===== src/rtl/aer_bus_arbiter.sv =====
// aer_bus_arbiter: shares the AER broadcast bus between NUM_SRC event sources.
// Round-robin grant, four-phase handshake toward sources and arrays, ack
// aggregation over a latched array-enable mask, and a per-phase watchdog
// that parks the arbiter in a sticky error state until cleared.
module aer_bus_arbiter #(
    parameter int NUM_SRC     = 3,
    parameter int TIME_W      = 8,
    parameter int ADDR_W      = 10,
    parameter int NUM_ARRAYS  = 16,
    parameter int TIMEOUT_CYC = 255,
    parameter int CNT_W       = 16,
    localparam int GID_W      = (NUM_SRC > 1) ? $clog2(NUM_SRC) : 1
) (
    input  logic                      local_clk,
    input  logic                      rst,
    input  logic [NUM_SRC-1:0]        i_src_req,
    input  logic [NUM_SRC*TIME_W-1:0] i_src_time,
    input  logic [NUM_SRC*ADDR_W-1:0] i_src_addr,
    output logic [NUM_SRC-1:0]        o_src_ack,
    input  logic [NUM_ARRAYS-1:0]     i_array_en,
    input  logic [NUM_ARRAYS-1:0]     i_array_ack,
    output logic                      o_aer_req,
    output logic [TIME_W-1:0]         o_aer_time,
    output logic [ADDR_W-1:0]         o_aer_addr,
    output logic [GID_W-1:0]          o_grant_id,
    output logic                      o_busy,
    output logic                      o_timeout_err,
    input  logic                      i_err_clear,
    output logic [CNT_W-1:0]          o_event_count
);

    localparam int WD_W = $clog2(TIMEOUT_CYC + 1);

    typedef enum logic [1:0] {S_IDLE, S_ISSUE, S_RELEASE, S_ERR} state_t;

    typedef struct packed {
        logic [TIME_W-1:0] ts;
        logic [ADDR_W-1:0] addr;
    } aer_ev_t;

    // Per-source event view, unpacked from the flat input buses.
    aer_ev_t src_ev [NUM_SRC];

    generate
        for (genvar k = 0; k < NUM_SRC; k++) begin : g_src
            assign src_ev[k] = {i_src_time[k*TIME_W +: TIME_W], i_src_addr[k*ADDR_W +: ADDR_W]};
        end
    endgenerate

    state_t                state_q, state_d;
    logic [GID_W-1:0]      rr_q, rr_d;
    logic [GID_W-1:0]      gnt_q, gnt_d;
    logic [NUM_ARRAYS-1:0] en_lat_q, en_lat_d;
    aer_ev_t               ev_q, ev_d;
    logic                  req_q, req_d;
    logic [NUM_SRC-1:0]    ack_q, ack_d;
    logic                  err_q, err_d;
    logic [CNT_W-1:0]      cnt_q, cnt_d;
    logic [WD_W-1:0]       wd_q, wd_d;

    logic [WD_W-1:0]       wd_inc;
    logic                  wd_hit;
    logic                  agg_ack, agg_idle;
    logic                  pick_vld;
    logic [GID_W-1:0]      pick_id;
    logic [GID_W:0]        sum;
    logic [GID_W-1:0]      idx;

    // Disabled arrays count as acked and as idle; an empty mask completes on its own.
    assign agg_ack  = &(i_array_ack | ~en_lat_q);
    assign agg_idle = ~|(i_array_ack & en_lat_q);

    assign wd_inc = wd_q + 1'b1;
    assign wd_hit = (wd_inc == WD_W'(TIMEOUT_CYC));

    // Round-robin pick: first requester at or above the rr pointer, wrapping.
    always_comb begin
        pick_vld = 1'b0;
        pick_id  = '0;
        sum      = '0;
        idx      = '0;
        for (int i = 0; i < NUM_SRC; i++) begin
            sum = {1'b0, rr_q} + (GID_W+1)'(i);
            if (sum >= (GID_W+1)'(NUM_SRC))
                sum = sum - (GID_W+1)'(NUM_SRC);
            idx = sum[GID_W-1:0];
            if (!pick_vld && i_src_req[idx]) begin
                pick_vld = 1'b1;
                pick_id  = idx;
            end
        end
    end

    // Next-state and registered-output logic for the bus FSM.
    always_comb begin
        state_d  = state_q;
        rr_d     = rr_q;
        gnt_d    = gnt_q;
        en_lat_d = en_lat_q;
        ev_d     = ev_q;
        req_d    = req_q;
        ack_d    = ack_q;
        err_d    = err_q;
        cnt_d    = cnt_q;
        wd_d     = wd_q;
        case (state_q)
            S_IDLE: begin
                if (pick_vld) begin
                    gnt_d    = pick_id;
                    ev_d     = src_ev[pick_id];
                    en_lat_d = i_array_en;
                    req_d    = 1'b1;
                    wd_d     = '0;
                    state_d  = S_ISSUE;
                end
            end
            S_ISSUE: begin
                // A completing ack wins over a watchdog expiry in the same cycle.
                if (agg_ack) begin
                    req_d        = 1'b0;
                    ack_d        = '0;
                    ack_d[gnt_q] = 1'b1;
                    wd_d         = '0;
                    state_d      = S_RELEASE;
                end else if (wd_hit) begin
                    req_d   = 1'b0;
                    err_d   = 1'b1;
                    state_d = S_ERR;
                end else begin
                    wd_d = wd_inc;
                end
            end
            S_RELEASE: begin
                if (agg_idle && !i_src_req[gnt_q]) begin
                    ack_d   = '0;
                    cnt_d   = cnt_q + 1'b1;
                    rr_d    = (gnt_q == GID_W'(NUM_SRC - 1)) ? '0 : gnt_q + 1'b1;
                    state_d = S_IDLE;
                end else if (wd_hit) begin
                    ack_d   = '0;
                    err_d   = 1'b1;
                    state_d = S_ERR;
                end else begin
                    wd_d = wd_inc;
                end
            end
            S_ERR: begin
                if (i_err_clear) begin
                    err_d   = 1'b0;
                    state_d = S_IDLE;
                end
            end
            default: state_d = S_IDLE;
        endcase
    end

    // State and datapath registers; reset clears everything including mid-transaction.
    always_ff @(posedge local_clk) begin
        if (rst) begin
            state_q  <= S_IDLE;
            rr_q     <= '0;
            gnt_q    <= '0;
            en_lat_q <= '0;
            ev_q     <= '0;
            req_q    <= 1'b0;
            ack_q    <= '0;
            err_q    <= 1'b0;
            cnt_q    <= '0;
            wd_q     <= '0;
        end else begin
            state_q  <= state_d;
            rr_q     <= rr_d;
            gnt_q    <= gnt_d;
            en_lat_q <= en_lat_d;
            ev_q     <= ev_d;
            req_q    <= req_d;
            ack_q    <= ack_d;
            err_q    <= err_d;
            cnt_q    <= cnt_d;
            wd_q     <= wd_d;
        end
    end

    assign o_aer_req     = req_q;
    assign o_aer_time    = ev_q.ts;
    assign o_aer_addr    = ev_q.addr;
    assign o_src_ack     = ack_q;
    assign o_grant_id    = gnt_q;
    assign o_timeout_err = err_q;
    assign o_event_count = cnt_q;
    assign o_busy        = (state_q != S_IDLE);

endmodule


===== config.mk =====
export PLATFORM = asap7
export DESIGN_NAME = aer_bus_arbiter
export DESIGN_NICKNAME = d
export VERILOG_FILES = /design/src/rtl/aer_bus_arbiter.sv
export SDC_FILE = /design/constraint.sdc
export NUM_CORES = 1
export LEC_CHECK = 0
export ABC_CLOCK_PERIOD_IN_PS = 505
export BUFFER_PORTS_ARGS = -buffer_cell BUFx2_ASAP7_75t_R
export CAP_MARGIN = 20
export CORE_ASPECT_RATIO = 1.1
export CORE_MARGIN = 1.2
export CORE_UTILIZATION = 35
export CORNER = WC
export CTS_BUF_LIST = BUFx2_ASAP7_75t_R BUFx4_ASAP7_75t_R BUFx8_ASAP7_75t_R
export CTS_CLUSTER_DIAMETER = 20
export DETAILED_ROUTE_END_ITERATION = 10
export PLACE_DENSITY = 0.62
export SYNTH_ARGS = -nofsm -noshare
export SYNTH_HDL_FRONTEND = slang
export SYNTH_SLANG_ARGS = --single-unit

===== constraint.sdc =====
# times in ps, capacitances in fF
create_clock -name local_clk -period 505 [get_ports local_clk]
set_clock_uncertainty 20 [all_clocks]
set_input_delay 101 -clock local_clk [delete_from_list [all_inputs] [get_ports local_clk]]
set_output_delay 101 -clock local_clk [all_outputs]
set_load 5 [all_outputs]

=== Word-level counts from Yosys, hierarchy flattened ===
Index checks and enable logic that the tools add are counted.

* Register bits after elaboration: 69
* Input bits: 92

* Bitwise gates (word level): 4
* Equality and inequality tests: 12
* $lt $le $gt $ge: 9
* Reduce and logical (&&, ||, !) cells: 23
* Add/subtract/negate cells: 8
* Mux-type cells: 47

{| class="wikitable"
|+ Operators with widths
! kind !! count
|-
| binary-select mux 18 bit (select 2 bit) || 1
|-
| two-way mux 18 bit || 2
|-
| two-way mux 8 bit || 4
|-
| two-way mux 2 bit || 12
|-
| case mux 8 bit (3 select lines) || 1
|-
| adder 16 x 1 -> 16 bit (second input constant) || 1
|-
| bitwise AND 16 bit || 1
|-
| inverter 16 bit || 1
|-
| OR 16 bit || 1
|-
| AND reduction 16 bit || 1
|-
| OR reduction 16 bit || 1
|-
| two-way mux 1 bit || 15
|-
| < comparator 2 x 3 -> 1 bit (second input constant) || 4
|-
| inequality test 2 bit (second input constant) || 5
|-
| two-way mux 3 bit || 3
|-
| AND reduction 3 bit || 3
|-
| adder 8 x 1 -> 8 bit (second input constant) || 1
|-
| binary-select mux 1 bit (select 2 bit) || 4
|-
| == test 8 bit (second input constant) || 1
|-
| case mux 2 bit (4 select lines) || 1
|-
| == test 2 bit (second input constant) || 3
|-
| greater-or-equal comparator 3 x 2 -> 1 bit (second input constant) || 2
|-
| inequality test 3 bit (second input constant) || 2
|-
| case mux 3 bit (2 select lines) || 1
|-
| 19 further kinds || 32
|}

=== Logic depth before layout (Yosys ltp) ===
Gate-level depths: netlist (run 1).

* Depth after elaboration: 15
* Depth in mapped cells: 8
* Gate-level depth less buffers: 7

=== Worst setup path before layout (run 1) ===
No wires, ideal clock.

* Kind: reg2reg
* Start: register cnt_q[2], in the netlist o_event_count[2]
* End: register cnt_q[15], in the netlist o_event_count[15]
* Setup slack: -26.3 ps
* Setup time: 30.0 ps
* Arrival: 481.4 ps
* Required time: 455.0 ps
* Clock period less this slack: 531.3 ps
* Stages on the path, launching flop included: 8
* Cells stage by stage: DFFHQNx1 > OR5x1 > BUFx6f > OR3x1 > OR4x1 > OR4x2 > OR4x2 > OAI21x1

* Cells in the longest elaborated chain, start to end: 1

{| class="wikitable"
|+ Ends and longest elaborated chain
! what !! RTL line !! RTL
|-
| start: declaration || 58 || <nowiki>logic [CNT_W-1:0] cnt_q, cnt_d;</nowiki>
|-
| start signal: assignment || 179 || <nowiki>cnt_q <= cnt_d;</nowiki>
|-
| adder 16 x 1 -> 16 bit || 136 || <nowiki>cnt_d = cnt_q + 1'b1;</nowiki>
|}

No other way between the ends.
A chain may end at the register's enable or synchronous reset.

=== Final worst setup path (run 1) ===
* Start: register cnt_q[1], in the netlist o_event_count[1]
* End: register cnt_q[15], in the netlist o_event_count[15]

Same word-level chain as after synthesis.

==> report_table.html, run 1 <==
<table>
<tr><th>Metric</th><th>Value</th></tr>
<tr><th colspan="2">Clocking</th></tr>
<tr><td>CTS tree</td><td>built</td></tr>
<tr><td>Number of sinks handled by clock tree synthesis</td><td>69</td></tr>
<tr><td>Number of H-tree levels</td><td>3</td></tr>
<tr><td>Clock-pin transition on the worst setup and hold timing paths</td><td>32 ps</td></tr>
<tr><td>Clock buffer depth</td><td>2</td></tr>
<tr><td>Source-to-sink clock delay at the later pin of the worst-skew pair</td><td>91 ps</td></tr>
<tr><td>Clock tree root driver cell</td><td>BUFx4_ASAP7_75t_R</td></tr>
<tr><td>Postcts setup bufs</td><td>0</td></tr>
<tr><td>CTS hold repair buffers</td><td>0</td></tr>
<tr><td>Clock buffers created by TritonCTS</td><td>9</td></tr>
<tr><td>Cells resized by post-CTS repair</td><td>0</td></tr>
<tr><th colspan="2">Final layout</th></tr>
<tr><td>Post-route cell area</td><td>70.92 sq um</td></tr>
<tr><td>Share of layout cells above drive strength 1</td><td>0.4694</td></tr>
<tr><td>Layout Area Growth over Synthesis</td><td>20.55%</td></tr>
<tr><td># diodes</td><td>0</td></tr>
<tr><td>Layout Utilization</td><td>0.4354</td></tr>
<tr><td>Net total in the final layout</td><td>695</td></tr>
<tr><td>Final std cells w/o fill</td><td>703</td></tr>
<tr><th colspan="2">Worst setup path</th></tr>
<tr><td>Critical path start-end classification</td><td>register to register</td></tr>
<tr><td>Reg-to-reg startpoint</td><td>o_event_count[1]</td></tr>
<tr><td>Critical path capture point type</td><td>register</td></tr>
<tr><td>Endpoint required time on the critical path</td><td>555 ps</td></tr>
<tr><td>Crit path max fanout</td><td>6</td></tr>
<tr><td>Arr. time, crit path</td><td>539 ps</td></tr>
<tr><td>Reg2reg end</td><td>o_event_count[15]</td></tr>
<tr><td>Worst Reg-to-Reg Cells</td><td>6</td></tr>
<tr><td>Internal reg-to-reg setup slack</td><td>15 ps</td></tr>
<tr><td>Crit path launch type</td><td>register</td></tr>
<tr><th colspan="2">Placement</th></tr>
<tr><td>Worst slack, placed</td><td>-6.900 ps</td></tr>
<tr><td>Final HPWL DP</td><td>1163 um</td></tr>
<tr><td>Cell area reported after detailed placement</td><td>69.30 sq um</td></tr>
<tr><td>Routability Congestion</td><td>0.5615</td></tr>
<tr><td>IO Port Bufs</td><td>133</td></tr>
<tr><td>Number of instances in the placed design</td><td>687</td></tr>
<tr><th colspan="2">Timing</th></tr>
<tr><td>Number of failing hold endpoints at the final stage</td><td>0</td></tr>
<tr><td>Min Clock Period, post-route</td><td>489.7 ps</td></tr>
<tr><td>Worst setup margin</td><td>15.35 ps</td></tr>
<tr><td>Remaining max-slew budget at the tightest pin</td><td>0.3669</td></tr>
<tr><td>Transition time of the tightest slew-check pin</td><td>202.6 ps</td></tr>
<tr><td>Number of endpoints failing setup at the final stage</td><td>0</td></tr>
<tr><td>FMAX</td><td>2.042 GHz</td></tr>
<tr><td>Final worst hold slack</td><td>16.90 ps</td></tr>
<tr><td>Part of the cycle the worst path needs</td><td>0.9696</td></tr>
<tr><td>Unrepaired setup endpoints after global routing</td><td>no</td></tr>
<tr><td>Number of pins exceeding their max-slew limit in the final report</td><td>0</td></tr>
<tr><th colspan="2">Status</th></tr>
<tr><td>Run status</td><td>finished, final reports clean</td></tr>
<tr><th colspan="2">Route</th></tr>
<tr><td>Post-detailed-route DRC marker count</td><td>0</td></tr>
<tr><td>Detailed Route WL</td><td>1512 um</td></tr>
<tr><td>Number of vias per cell</td><td>7.137</td></tr>
<tr><td>DRC violation total after the first TritonRoute iteration</td><td>141</td></tr>
<tr><td>Average wire per cell in the routed design</td><td>2.151 um</td></tr>
<tr><td>Number of nets still failing antenna checks after routing</td><td>0</td></tr>
<tr><td>Detailed-routing iteration count for the pre-antenna-repair pass</td><td>4</td></tr>
<tr><td>Total number of vias</td><td>5,017</td></tr>
<tr><th colspan="2">Flow run</th></tr>
<tr><td>Maximum capacitance violations</td><td>0</td></tr>
<tr><th colspan="2">Global routing</th></tr>
<tr><td>M4 Resource Use GR</td><td>0.03106</td></tr>
<tr><td>GRT Overall Usage</td><td>0.07653</td></tr>
<tr><td>Total grt overflow</td><td>0</td></tr>
<tr><td>M2 usage in global routing</td><td>0.1742</td></tr>
<tr><td>Global routing M3 resource utilization</td><td>0.1453</td></tr>
<tr><td>Vias in the first global route</td><td>4,733</td></tr>
<tr><td>Wire length of the first global-routing pass</td><td>2326 um</td></tr>
<tr><td>Pin count of the biggest net entering global routing</td><td>40</td></tr>
<tr><td>Most crowded layer after global routing</td><td>M2</td></tr>
<tr><th colspan="2">Synthesis</th></tr>
<tr><td>Number of unique standard cell types used by synthesis</td><td>33</td></tr>
<tr><td>Flip-flop and latch count after synthesis</td><td>69</td></tr>
<tr><td>Synth top area share</td><td>0.3420</td></tr>
<tr><td>Yosys synthesis warning count</td><td>1</td></tr>
<tr><td>Cell area after synthesis</td><td>58.83 sq um</td></tr>
<tr><td>Share of synthesized area occupied by flip-flops and latches</td><td>0.3420</td></tr>
<tr><td>Post-synthesis area per instance</td><td>0.1210 sq um</td></tr>
<tr><td>Largest cells by area after synthesis</td><td>DFFHQNx1_ASAP7_75t_R 34%, OA211x2_ASAP7_75t_R 12%, BUFx2_ASAP7_75t_R 7.3%</td></tr>
<tr><td>Syn nets</td><td>578</td></tr>
<tr><td>Gate count of the mapped netlist</td><td>486</td></tr>
<tr><td>Synth area leader</td><td>DFFHQNx1_ASAP7_75t_R</td></tr>
<tr><th colspan="2">Floorplan</th></tr>
<tr><td>Num rows</td><td>49</td></tr>
<tr><td>I/O pin cnt</td><td>134</td></tr>
<tr><td>Initial standard-cell utilization of the core</td><td>0.3612</td></tr>
<tr><td>Die Ht</td><td>16.00 um</td></tr>
<tr><td>Core area</td><td>162.9 sq um</td></tr>
<tr><td>DIE AREA</td><td>236.1 sq um</td></tr>
<tr><td>Horiz. Die Dim</td><td>14.76 um</td></tr>
<tr><th colspan="2">Pwr</th></tr>
<tr><td>Total leakage power</td><td>0.8809 uW</td></tr>
<tr><td>Worst IR Drop VDD</td><td>1369 uV</td></tr>
<tr><td>Power density relative to cell area</td><td>4783 mW/mm^2</td></tr>
<tr><th colspan="2">Min path</th></tr>
<tr><td>Class of the tightest hold or removal check</td><td>input port to register</td></tr>
<tr><td>Worst Hold Depth</td><td>2</td></tr>
<tr><td>Worst Hold End</td><td>o_timeout_err</td></tr>
<tr><td>Worst Min Path Start</td><td>i_err_clear</td></tr>
</table>
-- worst max-delay path, cell delays in order, from the launching register on --
cell	delay, ps
DFFHQNx1_ASAP7_75t_R	84
OR5x1_ASAP7_75t_R	81
OR3x1_ASAP7_75t_R	53
OR4x1_ASAP7_75t_R	53
OR4x2_ASAP7_75t_R	88
OR4x2_ASAP7_75t_R	73
OAI21x1_ASAP7_75t_R	14
-- final cells by class --
cell class,instances,area [sq um]
fillers,859,91.97
multi-input cells,290,31.33
flip-flops and latches,69,20.12
repair buffers,166,12.26
inverters,67,2.945
well taps,98,2.858
clock buffers,11,1.268
clock inverters,2,0.1312
-- kinds of logic after synthesis --
family	Yosys count	synth area share
DFF	69	0.3420
xor gates and xnor gates	2	0.005452
buffers and inverters	127	0.1254
and+or+nand+nor	113	0.1804
AOI/OAI and AO/OA	175	0.3467
-- worst max-delay path by stage --
stage	startpoint	end	slack, ps	cells after the start
3_3_place_gp	i_src_req[0]	o_aer_time[4]	-4	8
2_1_floorplan	o_event_count[4]	o_event_count[15]	-17	7
3_5_place_dp	i_src_req[0]	o_aer_time[6]	-7	8
4_1_cts	o_event_count[3]	o_event_count[15]	11	6
6_report	o_event_count[1]	o_event_count[15]	15	6
5_1_grt	o_event_count[1]	o_event_count[15]	3	6
-- report_power, final --
part / internal [uW] / total (uW) / leakage (uW) / switching, uW
combinational: 51.3 / 106 / 0.673 / 54.0
sequential: 146 / 154 / 0.185 / 8.05
clock: 36.5 / 79.3 / 0.0232 / 42.8
-- synth_stat cells --
cell / number
INVx1_ASAP7_75t_R: 67
AND4x1_ASAP7_75t_R: 4
AO21x1_ASAP7_75t_R: 44
DFFHQNx1_ASAP7_75t_R: 69
OR5x2_ASAP7_75t_R: 1
NOR3x1_ASAP7_75t_R: 2
OA21x2_ASAP7_75t_R: 6
OAI22x1_ASAP7_75t_R: 1
AO211x2_ASAP7_75t_R: 1
OA31x2_ASAP7_75t_R: 1
AOI211x1_ASAP7_75t_R: 2
AO32x1_ASAP7_75t_R: 5
BUFx2_ASAP7_75t_R: 59
OA22x2_ASAP7_75t_R: 8
XNOR2x2_ASAP7_75t_R: 2
OA211x2_ASAP7_75t_R: 61
OR2x4_ASAP7_75t_R: 1
OAI21x1_ASAP7_75t_R: 14
OR2x2_ASAP7_75t_R: 9
NOR2x1_ASAP7_75t_R: 28
OR5x1_ASAP7_75t_R: 6
AO221x1_ASAP7_75t_R: 19
OR4x2_ASAP7_75t_R: 4
AOI221x1_ASAP7_75t_R: 1
AND3x1_ASAP7_75t_R: 14
AND5x1_ASAP7_75t_R: 2
OR4x1_ASAP7_75t_R: 7
AND2x2_ASAP7_75t_R: 10
BUFx6f_ASAP7_75t_R: 1
AO22x1_ASAP7_75t_R: 8
OR3x1_ASAP7_75t_R: 17
AOI21x1_ASAP7_75t_R: 4
NAND2x1_ASAP7_75t_R: 8
-- per-layer routing --
| metal | part of all wire | vias to the layer above | wire [um] |
|---|---|---|---|
| M7 | 0 | - | 0 |
| M6 | 0 | 0 | 0 |
| M5 | 0.032 | 0 | 48 |
| M4 | 0.15 | 49 | 220 |
| M3 | 0.44 | 373 | 661 |
| M2 | 0.38 | 2633 | 582 |
| M1 | - | 1962 | - |
-- metrics by stage --
| stage | total power (uW) | setup TNS [ps] |
|---|---|---|
| detailed placement | 264.7 | -81.73 |
| finish | 339.2 | 0 |
| global placement | 264.5 | -49.90 |
| CTS | 340.9 | 0 |
| floorplan | 243.8 | -24.00 |
| global route | 350.4 | 0 |
-- flip-flops by register name (all words and copies together) (netlist names) --
register,count
o_aer_addr,10
o_aer_time,8
o_src_ack,3
state_q,2
o_aer_req,1
o_timeout_err,1
rr_q,2
o_event_count,16
wd_q,8
o_grant_id,2
en_lat_q,16
-- placed cells by master (no fill, tap or decap), types with 9 or more instances in the layout --
cell,n
BUFx4_ASAP7_75t_R,9
INVx1_ASAP7_75t_R,66
OR2x2_ASAP7_75t_R,9
NOR2x1_ASAP7_75t_R,28
OA211x2_ASAP7_75t_R,61
AND2x2_ASAP7_75t_R,10
BUFx2_ASAP7_75t_R,159
AO221x1_ASAP7_75t_R,19
DFFHQNx1_ASAP7_75t_R,69
AND3x1_ASAP7_75t_R,14
OAI21x1_ASAP7_75t_R,14
OR3x1_ASAP7_75t_R,17
AO21x1_ASAP7_75t_R,44
(Power assumes the default switching activity.)
==> run 2, diff against run 1 <==
Settings changed: SETUP_SLACK_MARGIN set to 50.0.
==> run 2 against run 1 <==
Maximum frequency is 0.39% higher; die area stayed put; sequential share of layout area is 1.1 points lower; cell area is 4.1% higher; worst setup slack better by 1.9 ps; highest routed layer unchanged; core utilization is 1.8 points higher; largest power group unchanged; combinational power is 7% higher; hold slack hardly changed; register-to-register slack better by 2 ps; largest cell class unchanged; count of clock-buffer cells in the layout is 1 higher.
==> report_table.html, run 2 (synthesis results as in run 1) <==
<table>
<tr><th>Metric</th><th>Value</th></tr>
<tr><th colspan="2">Status</th></tr>
<tr><td>Run status</td><td>finished, final reports clean</td></tr>
<tr><th colspan="2">Timing</th></tr>
<tr><td>Worst setup margin</td><td>17.25 ps (+1.905 ps)</td></tr>
<tr><td>Number of failing hold endpoints at the final stage</td><td>0 (unchanged)</td></tr>
<tr><td>Final worst hold slack</td><td>16.90 ps (+0.001800 ps)</td></tr>
<tr><td>Number of pins exceeding their max-slew limit in the final report</td><td>0 (unchanged)</td></tr>
<tr><td>Part of the cycle the worst path needs</td><td>0.9658 (-0.003773)</td></tr>
<tr><td>Remaining max-slew budget at the tightest pin</td><td>0.4550 (+0.08812)</td></tr>
<tr><td>Transition time of the tightest slew-check pin</td><td>174.4 ps (-28.20 ps)</td></tr>
<tr><td>Unrepaired setup endpoints after global routing</td><td>yes</td></tr>
<tr><td>Number of endpoints failing setup at the final stage</td><td>0 (unchanged)</td></tr>
<tr><td>Min Clock Period, post-route</td><td>487.7 ps (-1.906 ps)</td></tr>
<tr><td>FMAX</td><td>2.050 GHz (+0.39%)</td></tr>
<tr><th colspan="2">Worst setup path</th></tr>
<tr><td>Crit path launch type</td><td>register</td></tr>
<tr><td>Crit path max fanout</td><td>6 (unchanged)</td></tr>
<tr><td>Critical path capture point type</td><td>register</td></tr>
<tr><td>Endpoint required time on the critical path</td><td>560 ps (+5 ps)</td></tr>
<tr><td>Arr. time, crit path</td><td>543 ps (+4 ps)</td></tr>
<tr><td>Critical path start-end classification</td><td>register to register</td></tr>
<tr><th colspan="2">Route</th></tr>
<tr><td>Detailed-routing iteration count for the pre-antenna-repair pass</td><td>4 (unchanged)</td></tr>
<tr><td>DRC violation total after the first TritonRoute iteration</td><td>118 (-16%)</td></tr>
<tr><td>Average wire per cell in the routed design</td><td>2.071 um (-3.7%)</td></tr>
<tr><td>M2 WL</td><td>570 um (-2.1%)</td></tr>
<tr><td>M4 Routed Length</td><td>162 um (-26%)</td></tr>
<tr><td>Post-detailed-route DRC marker count</td><td>0 (unchanged)</td></tr>
<tr><td>Detailed Route WL</td><td>1508 um (-0.26%)</td></tr>
<tr><td>Number of vias per cell</td><td>7.004 (-1.9%)</td></tr>
<tr><td>Routed length on M3</td><td>704 um (+6.5%)</td></tr>
<tr><td>Total number of vias</td><td>5,099 (+1.6%)</td></tr>
<tr><td>Number of nets still failing antenna checks after routing</td><td>0 (unchanged)</td></tr>
<tr><th colspan="2">Placement</th></tr>
<tr><td>Worst slack, placed</td><td>-17.97 ps (-11.07 ps)</td></tr>
<tr><td>Routability Congestion</td><td>0.5862 (+4.4%)</td></tr>
<tr><td>Final HPWL DP</td><td>1173 um (+0.88%)</td></tr>
<tr><td>Number of instances in the placed design</td><td>692 (+0.73%)</td></tr>
<tr><td>IO Port Bufs</td><td>133 (unchanged)</td></tr>
<tr><th colspan="2">Clocking</th></tr>
<tr><td>Clock buffer depth</td><td>2 (unchanged)</td></tr>
<tr><td>Number of H-tree levels</td><td>3 (unchanged)</td></tr>
<tr><td>Clock buffers created by TritonCTS</td><td>9 (unchanged)</td></tr>
<tr><td>Source-to-sink clock delay at the later pin of the worst-skew pair</td><td>92 ps (about the same)</td></tr>
<tr><td>Number of sinks handled by clock tree synthesis</td><td>69 (unchanged)</td></tr>
<tr><td>CTS tree</td><td>built</td></tr>
<tr><td>Clock tree root driver cell</td><td>BUFx4_ASAP7_75t_R</td></tr>
<tr><td>Clock-pin transition on the worst setup and hold timing paths</td><td>34 ps (+2 ps)</td></tr>
<tr><td>CTS hold repair buffers</td><td>0 (unchanged)</td></tr>
<tr><th colspan="2">Global routing</th></tr>
<tr><td>Pin count of the biggest net entering global routing</td><td>31 (-23%)</td></tr>
<tr><td>Wire length of the first global-routing pass</td><td>2309 um (-0.73%)</td></tr>
<tr><td>GRT Overall Usage</td><td>0.07568 (-0.0008465)</td></tr>
<tr><td>Total grt overflow</td><td>0 (unchanged)</td></tr>
<tr><td>Vias in the first global route</td><td>4,729 (-0.085%)</td></tr>
<tr><th colspan="2">Final layout</th></tr>
<tr><td>Share of layout cells above drive strength 1</td><td>0.5095 (+0.04010)</td></tr>
<tr><td>Net total in the final layout</td><td>717 (+3.2%)</td></tr>
<tr><td>Layout Area Growth over Synthesis</td><td>25.43%</td></tr>
<tr><td>Final std cells w/o fill</td><td>728 (+3.6%)</td></tr>
<tr><td>Most common library cell in the layout ignoring fill and taps</td><td>BUFx2_ASAP7_75t_R</td></tr>
<tr><td>Most frequent cells in the layout</td><td>173 x BUFx2_ASAP7_75t_R, 69 x DFFHQNx1_ASAP7_75t_R, 62 x INVx1_ASAP7_75t_R, 61 x OA211x2_ASAP7_75t_R, 44 x AO21x1_ASAP7_75t_R</td></tr>
<tr><td># diodes</td><td>0 (unchanged)</td></tr>
<tr><th colspan="2">Floorplan</th></tr>
<tr><td>Horiz. Die Dim</td><td>14.76 um (unchanged)</td></tr>
<tr><td>Num rows</td><td>49 (unchanged)</td></tr>
<tr><td>I/O pin cnt</td><td>134 (unchanged)</td></tr>
<tr><td>Initial standard-cell utilization of the core</td><td>0.3612 (unchanged)</td></tr>
<tr><td>Die Ht</td><td>16.00 um (unchanged)</td></tr>
<tr><td>Core area</td><td>162.9 sq um (unchanged)</td></tr>
<tr><td>DIE AREA</td><td>236.1 sq um (unchanged)</td></tr>
<tr><th colspan="2">Pwr</th></tr>
<tr><td>Power density relative to cell area</td><td>4794 mW/mm^2 (+0.23%)</td></tr>
<tr><td>Total leakage power</td><td>0.9424 uW (+7.0%)</td></tr>
<tr><td>Worst IR Drop VDD</td><td>1183 uV (-14%)</td></tr>
<tr><td>Total power consumption of the routed design</td><td>353.8 uW (+4.3%)</td></tr>
<tr><th colspan="2">Min path</th></tr>
<tr><td>Class of the tightest hold or removal check</td><td>input port to register</td></tr>
<tr><th colspan="2">Flow run</th></tr>
<tr><td>Maximum capacitance violations</td><td>0 (unchanged)</td></tr>
</table>
-- run 2: changes by cell type in the layout (fill, tap and decap cells not counted), sizes merged --
cell,previous run,this run
BUF,177,200
INV,69,71
-- run 2: worst paths after layout --
check / slack [ps] / end / start / cells after the start
setup / recovery: 17 / o_event_count[15] / o_event_count[3] / 6
hold / removal: 17 / o_timeout_err / i_err_clear / 2
setup reg to reg: 17 / o_event_count[15] / o_event_count[3] / 6
hold reg to reg: 67 / o_event_count[9] / o_event_count[9] / 1
-- run 2: worst max-delay path, stage by stage (launching register included) --
cell and delay [ps]:
DFFHQNx1_ASAP7_75t_R 84, OR5x1_ASAP7_75t_R 82, OR3x1_ASAP7_75t_R 53, OR4x1_ASAP7_75t_R 54, OR4x2_ASAP7_75t_R 86, OR4x2_ASAP7_75t_R 77
OAI21x1_ASAP7_75t_R 14
-- run 2: layer usage --
metal,global-route usage,vias to the layer above,share of wire
M5,0.02979,0,0.046
M2,0.1654,2673,0.38
M3,0.1488,337,0.47
M4,0.02495,80,0.11
M6,0,0,0
M7,0,-,0
M1,-,2009,-
-- run 2: layout make-up --
class	instances	area (sq um)
Fill cell	869	89.10
Multi-Input combinational cell	290	31.80
Sequential cell	69	20.12
Timing Repair Buffer	188	14.30
Inverter	67	3.018
Tap cell	98	2.858
Clock buffer	12	1.443
Clock inverter	4	0.2479
-- run 2: what timing repair did --
| item | 4_1_cts | 5_1_grt |
|---|---|---|
| pin swaps | 15 | 14 |
| cloned | 0 | 1 |
| setup buffers | 14 | 5 |
| resized for setup | 11 | 9 |
| setup endpoints to repair | 41 | 38 |
-- run 2: metrics by stage --
stage | TNS [ps] | utilization | instance area [sq um]
4_1_cts | 0 | 0.4474 | 72.87
6_report | 0 | 0.4530 | 73.79
5_1_grt | 0 | 0.4530 | 73.79
2_1_floorplan | -23.53 | - | 58.95
3_5_place_dp | -245.2 | 0.4282 | 69.75
3_3_place_gp | -207.0 | 0.4282 | 69.75
-- run 2: report_power, final --
part	internal, uW	leakage [uW]	switching, uW
combinational	56.2	0.730	56.5
clock	42.4	0.0279	44.5
sequential	146	0.185	7.55
==> run 3, diff against run 2 <==
Settings changed: GPL_TIMING_DRIVEN set to 0.
==> run 3 against run 2 <==
The flow now finishes with violations (negative setup slack); sequential power is essentially flat; critical path depth grew 1; maximum frequency shrank 6.4%; hold slack lost 3.3 ps; count of clock-buffer cells in the layout is the same; wire length grew 5.6%; global-route usage grew 0.51 points; largest cell class unchanged; largest power group unchanged; highest routed layer unchanged.
==> report_table.html, run 3 (synthesis results as in run 1) <==
<table>
<tr><th>Metric</th><th>Value</th></tr>
<tr><th colspan="2">Floorplan</th></tr>
<tr><td>Num rows</td><td>49 (unchanged)</td></tr>
<tr><td>Core area</td><td>162.9 sq um (unchanged)</td></tr>
<tr><td>Initial standard-cell utilization of the core</td><td>0.3612 (unchanged)</td></tr>
<tr><td>I/O pin cnt</td><td>134 (unchanged)</td></tr>
<tr><td>Die Ht</td><td>16.00 um (unchanged)</td></tr>
<tr><td>DIE AREA</td><td>236.1 sq um (unchanged)</td></tr>
<tr><td>Horiz. Die Dim</td><td>14.76 um (unchanged)</td></tr>
<tr><th colspan="2">Global routing</th></tr>
<tr><td>GRT Overall Usage</td><td>0.08080 (+0.005116)</td></tr>
<tr><td>M2 usage in global routing</td><td>0.1753 (+0.009909)</td></tr>
<tr><td>M4 Resource Use GR</td><td>0.02885 (+0.003904)</td></tr>
<tr><td>Global routing M3 resource utilization</td><td>0.1539 (+0.005173)</td></tr>
<tr><td>Most crowded layer after global routing</td><td>M2</td></tr>
<tr><td>Vias in the first global route</td><td>4,991 (+5.5%)</td></tr>
<tr><td>Total grt overflow</td><td>0 (unchanged)</td></tr>
<tr><td>Pin count of the biggest net entering global routing</td><td>12 (-61%)</td></tr>
<tr><td>Wire length of the first global-routing pass</td><td>2452 um (+6.2%)</td></tr>
<tr><th colspan="2">Placement</th></tr>
<tr><td>Final HPWL DP</td><td>1204 um (+2.6%)</td></tr>
<tr><td>Cell area reported after detailed placement</td><td>71.50 sq um (+2.5%)</td></tr>
<tr><td>Routability Congestion</td><td>0.5688 (-3.0%)</td></tr>
<tr><td>IO Port Bufs</td><td>133 (unchanged)</td></tr>
<tr><td>Number of instances in the placed design</td><td>717 (+3.6%)</td></tr>
<tr><th colspan="2">Route</th></tr>
<tr><td>Number of vias per cell</td><td>6.942 (-0.89%)</td></tr>
<tr><td>Average wire per cell in the routed design</td><td>2.065 um (-0.32%)</td></tr>
<tr><td>Number of nets still failing antenna checks after routing</td><td>0 (unchanged)</td></tr>
<tr><td>Detailed Route WL</td><td>1592 um (+5.6%)</td></tr>
<tr><td>Post-detailed-route DRC marker count</td><td>0 (unchanged)</td></tr>
<tr><td>DRC violation total after the first TritonRoute iteration</td><td>223 (+89%)</td></tr>
<tr><td>Detailed-routing iteration count for the pre-antenna-repair pass</td><td>5 (+1)</td></tr>
<tr><td>Total number of vias</td><td>5,352 (+5.0%)</td></tr>
<tr><th colspan="2">Worst setup path</th></tr>
<tr><td>Worst Reg-to-Reg Cells</td><td>7 (+1)</td></tr>
<tr><td>Endpoint required time on the critical path</td><td>557 ps (-3 ps)</td></tr>
<tr><td>Combined buffer and inverter count along the critical path</td><td>1 (+1)</td></tr>
<tr><td>Crit path max fanout</td><td>5 (-1)</td></tr>
<tr><td>Worst path most repeated cell</td><td>OR4x2_ASAP7_75t_R</td></tr>
<tr><td>Crit-path slowest cell</td><td>OR4x2_ASAP7_75t_R</td></tr>
<tr><td>Crit path launch type</td><td>register</td></tr>
<tr><td>Arr. time, crit path</td><td>573 ps (+30 ps)</td></tr>
<tr><td>Internal reg-to-reg setup slack</td><td>-16 ps (-33 ps)</td></tr>
<tr><td>Critical path capture point type</td><td>register</td></tr>
<tr><td>Cell breakdown of the critical path</td><td>OR5x1 &gt; BUFx6f &gt; OR3x1 &gt; OR4x1 &gt; OR4x2 &gt; OR4x2 &gt; OAI21x1</td></tr>
<tr><td>Critical path start-end classification</td><td>register to register</td></tr>
<tr><td>Reg2reg end</td><td>o_event_count[15]</td></tr>
<tr><td>Maximum cell stage delay along the critical path</td><td>85 ps (about the same)</td></tr>
<tr><td>Reg-to-reg startpoint</td><td>o_event_count[4]</td></tr>
<tr><td>Cell class contributing the biggest share of worst-path delay</td><td>simple AND/OR/NAND/NOR gates</td></tr>
<tr><th colspan="2">Clocking</th></tr>
<tr><td>Number of sinks handled by clock tree synthesis</td><td>69 (unchanged)</td></tr>
<tr><td>Clock-pin transition on the worst setup and hold timing paths</td><td>35 ps (about the same)</td></tr>
<tr><td>CTS hold repair buffers</td><td>0 (unchanged)</td></tr>
<tr><td>CTS tree</td><td>built</td></tr>
<tr><td>Source-to-sink clock delay at the later pin of the worst-skew pair</td><td>93 ps (about the same)</td></tr>
<tr><td>Clock buffers created by TritonCTS</td><td>9 (unchanged)</td></tr>
<tr><td>Clock buffer depth</td><td>2 (unchanged)</td></tr>
<tr><td>Clock tree root driver cell</td><td>BUFx4_ASAP7_75t_R</td></tr>
<tr><td>Number of H-tree levels</td><td>3 (unchanged)</td></tr>
<tr><th colspan="2">Min path</th></tr>
<tr><td>Worst Hold Depth</td><td>2 (unchanged)</td></tr>
<tr><td>Worst Hold End</td><td>o_timeout_err</td></tr>
<tr><td>Worst Min Path Start</td><td>i_err_clear</td></tr>
<tr><td>Class of the tightest hold or removal check</td><td>input port to register</td></tr>
<tr><th colspan="2">Timing</th></tr>
<tr><td>Final worst hold slack</td><td>13.61 ps (-3.292 ps)</td></tr>
<tr><td>Number of failing hold endpoints at the final stage</td><td>0 (unchanged)</td></tr>
<tr><td>Unrepaired setup endpoints after global routing</td><td>yes</td></tr>
<tr><td>FMAX</td><td>1.919 GHz (-6.4%)</td></tr>
<tr><td>Part of the cycle the worst path needs</td><td>1.032 (+0.06615)</td></tr>
<tr><td>Worst setup margin</td><td>-16.15 ps (-33.41 ps)</td></tr>
<tr><td>Setup total negative slack</td><td>-45.51 ps (-45.51 ps)</td></tr>
<tr><td>Remaining max-slew budget at the tightest pin</td><td>0.6660 (+0.2110)</td></tr>
<tr><td>Min Clock Period, post-route</td><td>521.2 ps (+33.41 ps)</td></tr>
<tr><td>Number of endpoints failing setup at the final stage</td><td>5 (+5)</td></tr>
<tr><td>Transition time of the tightest slew-check pin</td><td>106.9 ps (-67.50 ps)</td></tr>
<tr><td>Number of pins exceeding their max-slew limit in the final report</td><td>0 (unchanged)</td></tr>
<tr><th colspan="2">Pwr</th></tr>
<tr><td>Power density relative to cell area</td><td>4620 mW/mm^2 (-3.6%)</td></tr>
<tr><td>Total leakage power</td><td>1.023 uW (+8.5%)</td></tr>
<tr><td>Worst IR Drop VDD</td><td>1346 uV (+14%)</td></tr>
<tr><td>Total power consumption of the routed design</td><td>354.7 uW (+0.27%)</td></tr>
<tr><th colspan="2">Final layout</th></tr>
<tr><td>Share of layout cells above drive strength 1</td><td>0.5349 (+0.02539)</td></tr>
<tr><td>Most frequent cells in the layout</td><td>208 x BUFx2_ASAP7_75t_R, 69 x DFFHQNx1_ASAP7_75t_R, 64 x INVx1_ASAP7_75t_R, 61 x OA211x2_ASAP7_75t_R, 44 x AO21x1_ASAP7_75t_R</td></tr>
<tr><td>Most common library cell in the layout ignoring fill and taps</td><td>BUFx2_ASAP7_75t_R</td></tr>
<tr><td>Layout Area Growth over Synthesis</td><td>30.51%</td></tr>
<tr><td># diodes</td><td>0 (unchanged)</td></tr>
<tr><td>Net total in the final layout</td><td>760 (+6.0%)</td></tr>
<tr><td>Fill cell instance count of the final layout</td><td>906 (+4.3%)</td></tr>
<tr><td>Post-route cell area</td><td>76.78 sq um (+4.1%)</td></tr>
<tr><td>Final std cells w/o fill</td><td>771 (+5.9%)</td></tr>
<tr><th colspan="2">Flow run</th></tr>
<tr><td>Maximum capacitance violations</td><td>0 (unchanged)</td></tr>
<tr><th colspan="2">Status</th></tr>
<tr><td>Run status</td><td>finished with violations</td></tr>
<tr><td>Violated checks</td><td>negative setup slack</td></tr>
</table>
[run 3: changes by cell type in the layout (fill, tap and decap cells not counted), sizes merged]
cell and delta:
BUF +43
[run 3: repair_timing]
action,in CTS,in global routing
pin swaps,18,20
endpoints found under the hold margin,0,0
cloned,0,2
resized for setup,18,14
setup buffers,24,12
endpoints found under the setup margin,51,34
[run 3: cell type report]
cell class                      instances  area (sq um)  share of cell area
Clock buffer                           12         1.239             0.01614
Buffer                                 60         4.943             0.06438
Tap cell                               98         2.858             0.03722
Multi-Input combinational cell        290         31.55              0.4109
Inverter                               67         2.974             0.03874
Clock inverter                          4        0.2770            0.003608
Timing Repair Buffer                  171         12.82              0.1669
Sequential cell                        69         20.12              0.2621
[run 3: power breakdown]
part | internal, uW | switching [uW]
clock | 35.4 | 45.3
sequential | 146 | 7.79
combinational | 60.9 | 58.6
total | 242 | 112
[run 3: metal layers]
metal	wire length, um	up-vias
M2	599	2804
M7	0	-
M6	0	0
M4	171	90
M5	96	0
M3	725	363
M1	-	2095
[run 3: worst max path at each step]
stage	start	endpoint	slack, ps	cells past startpoint
2_1_floorplan	o_event_count[4]	o_event_count[15]	-16	7
3_3_place_gp	o_event_count[4]	o_event_count[15]	-38	7
3_5_place_dp	o_event_count[4]	o_event_count[15]	-39	7
4_1_cts	o_event_count[2]	o_event_count[15]	-20	7
5_1_grt	o_event_count[0]	o_event_count[13]	-30	8
6_report	o_event_count[4]	o_event_count[15]	-16	7
[run 3: worst reg2reg max path: cells and delay by family, from the launching register on]
kind,cells,stage delay (ps)
compound gates,1,14
simple gates,5,351
buf+inv,1,32
flops,1,84
[run 3: through the flow]
step	utilization	setup WS [ps]
floorplan	-	-16.39
global placement	0.4390	-37.79
detailed placement	0.4390	-38.91
CTS	0.4631	-19.99
global route	0.4714	-29.55
finish	0.4714	-16.15
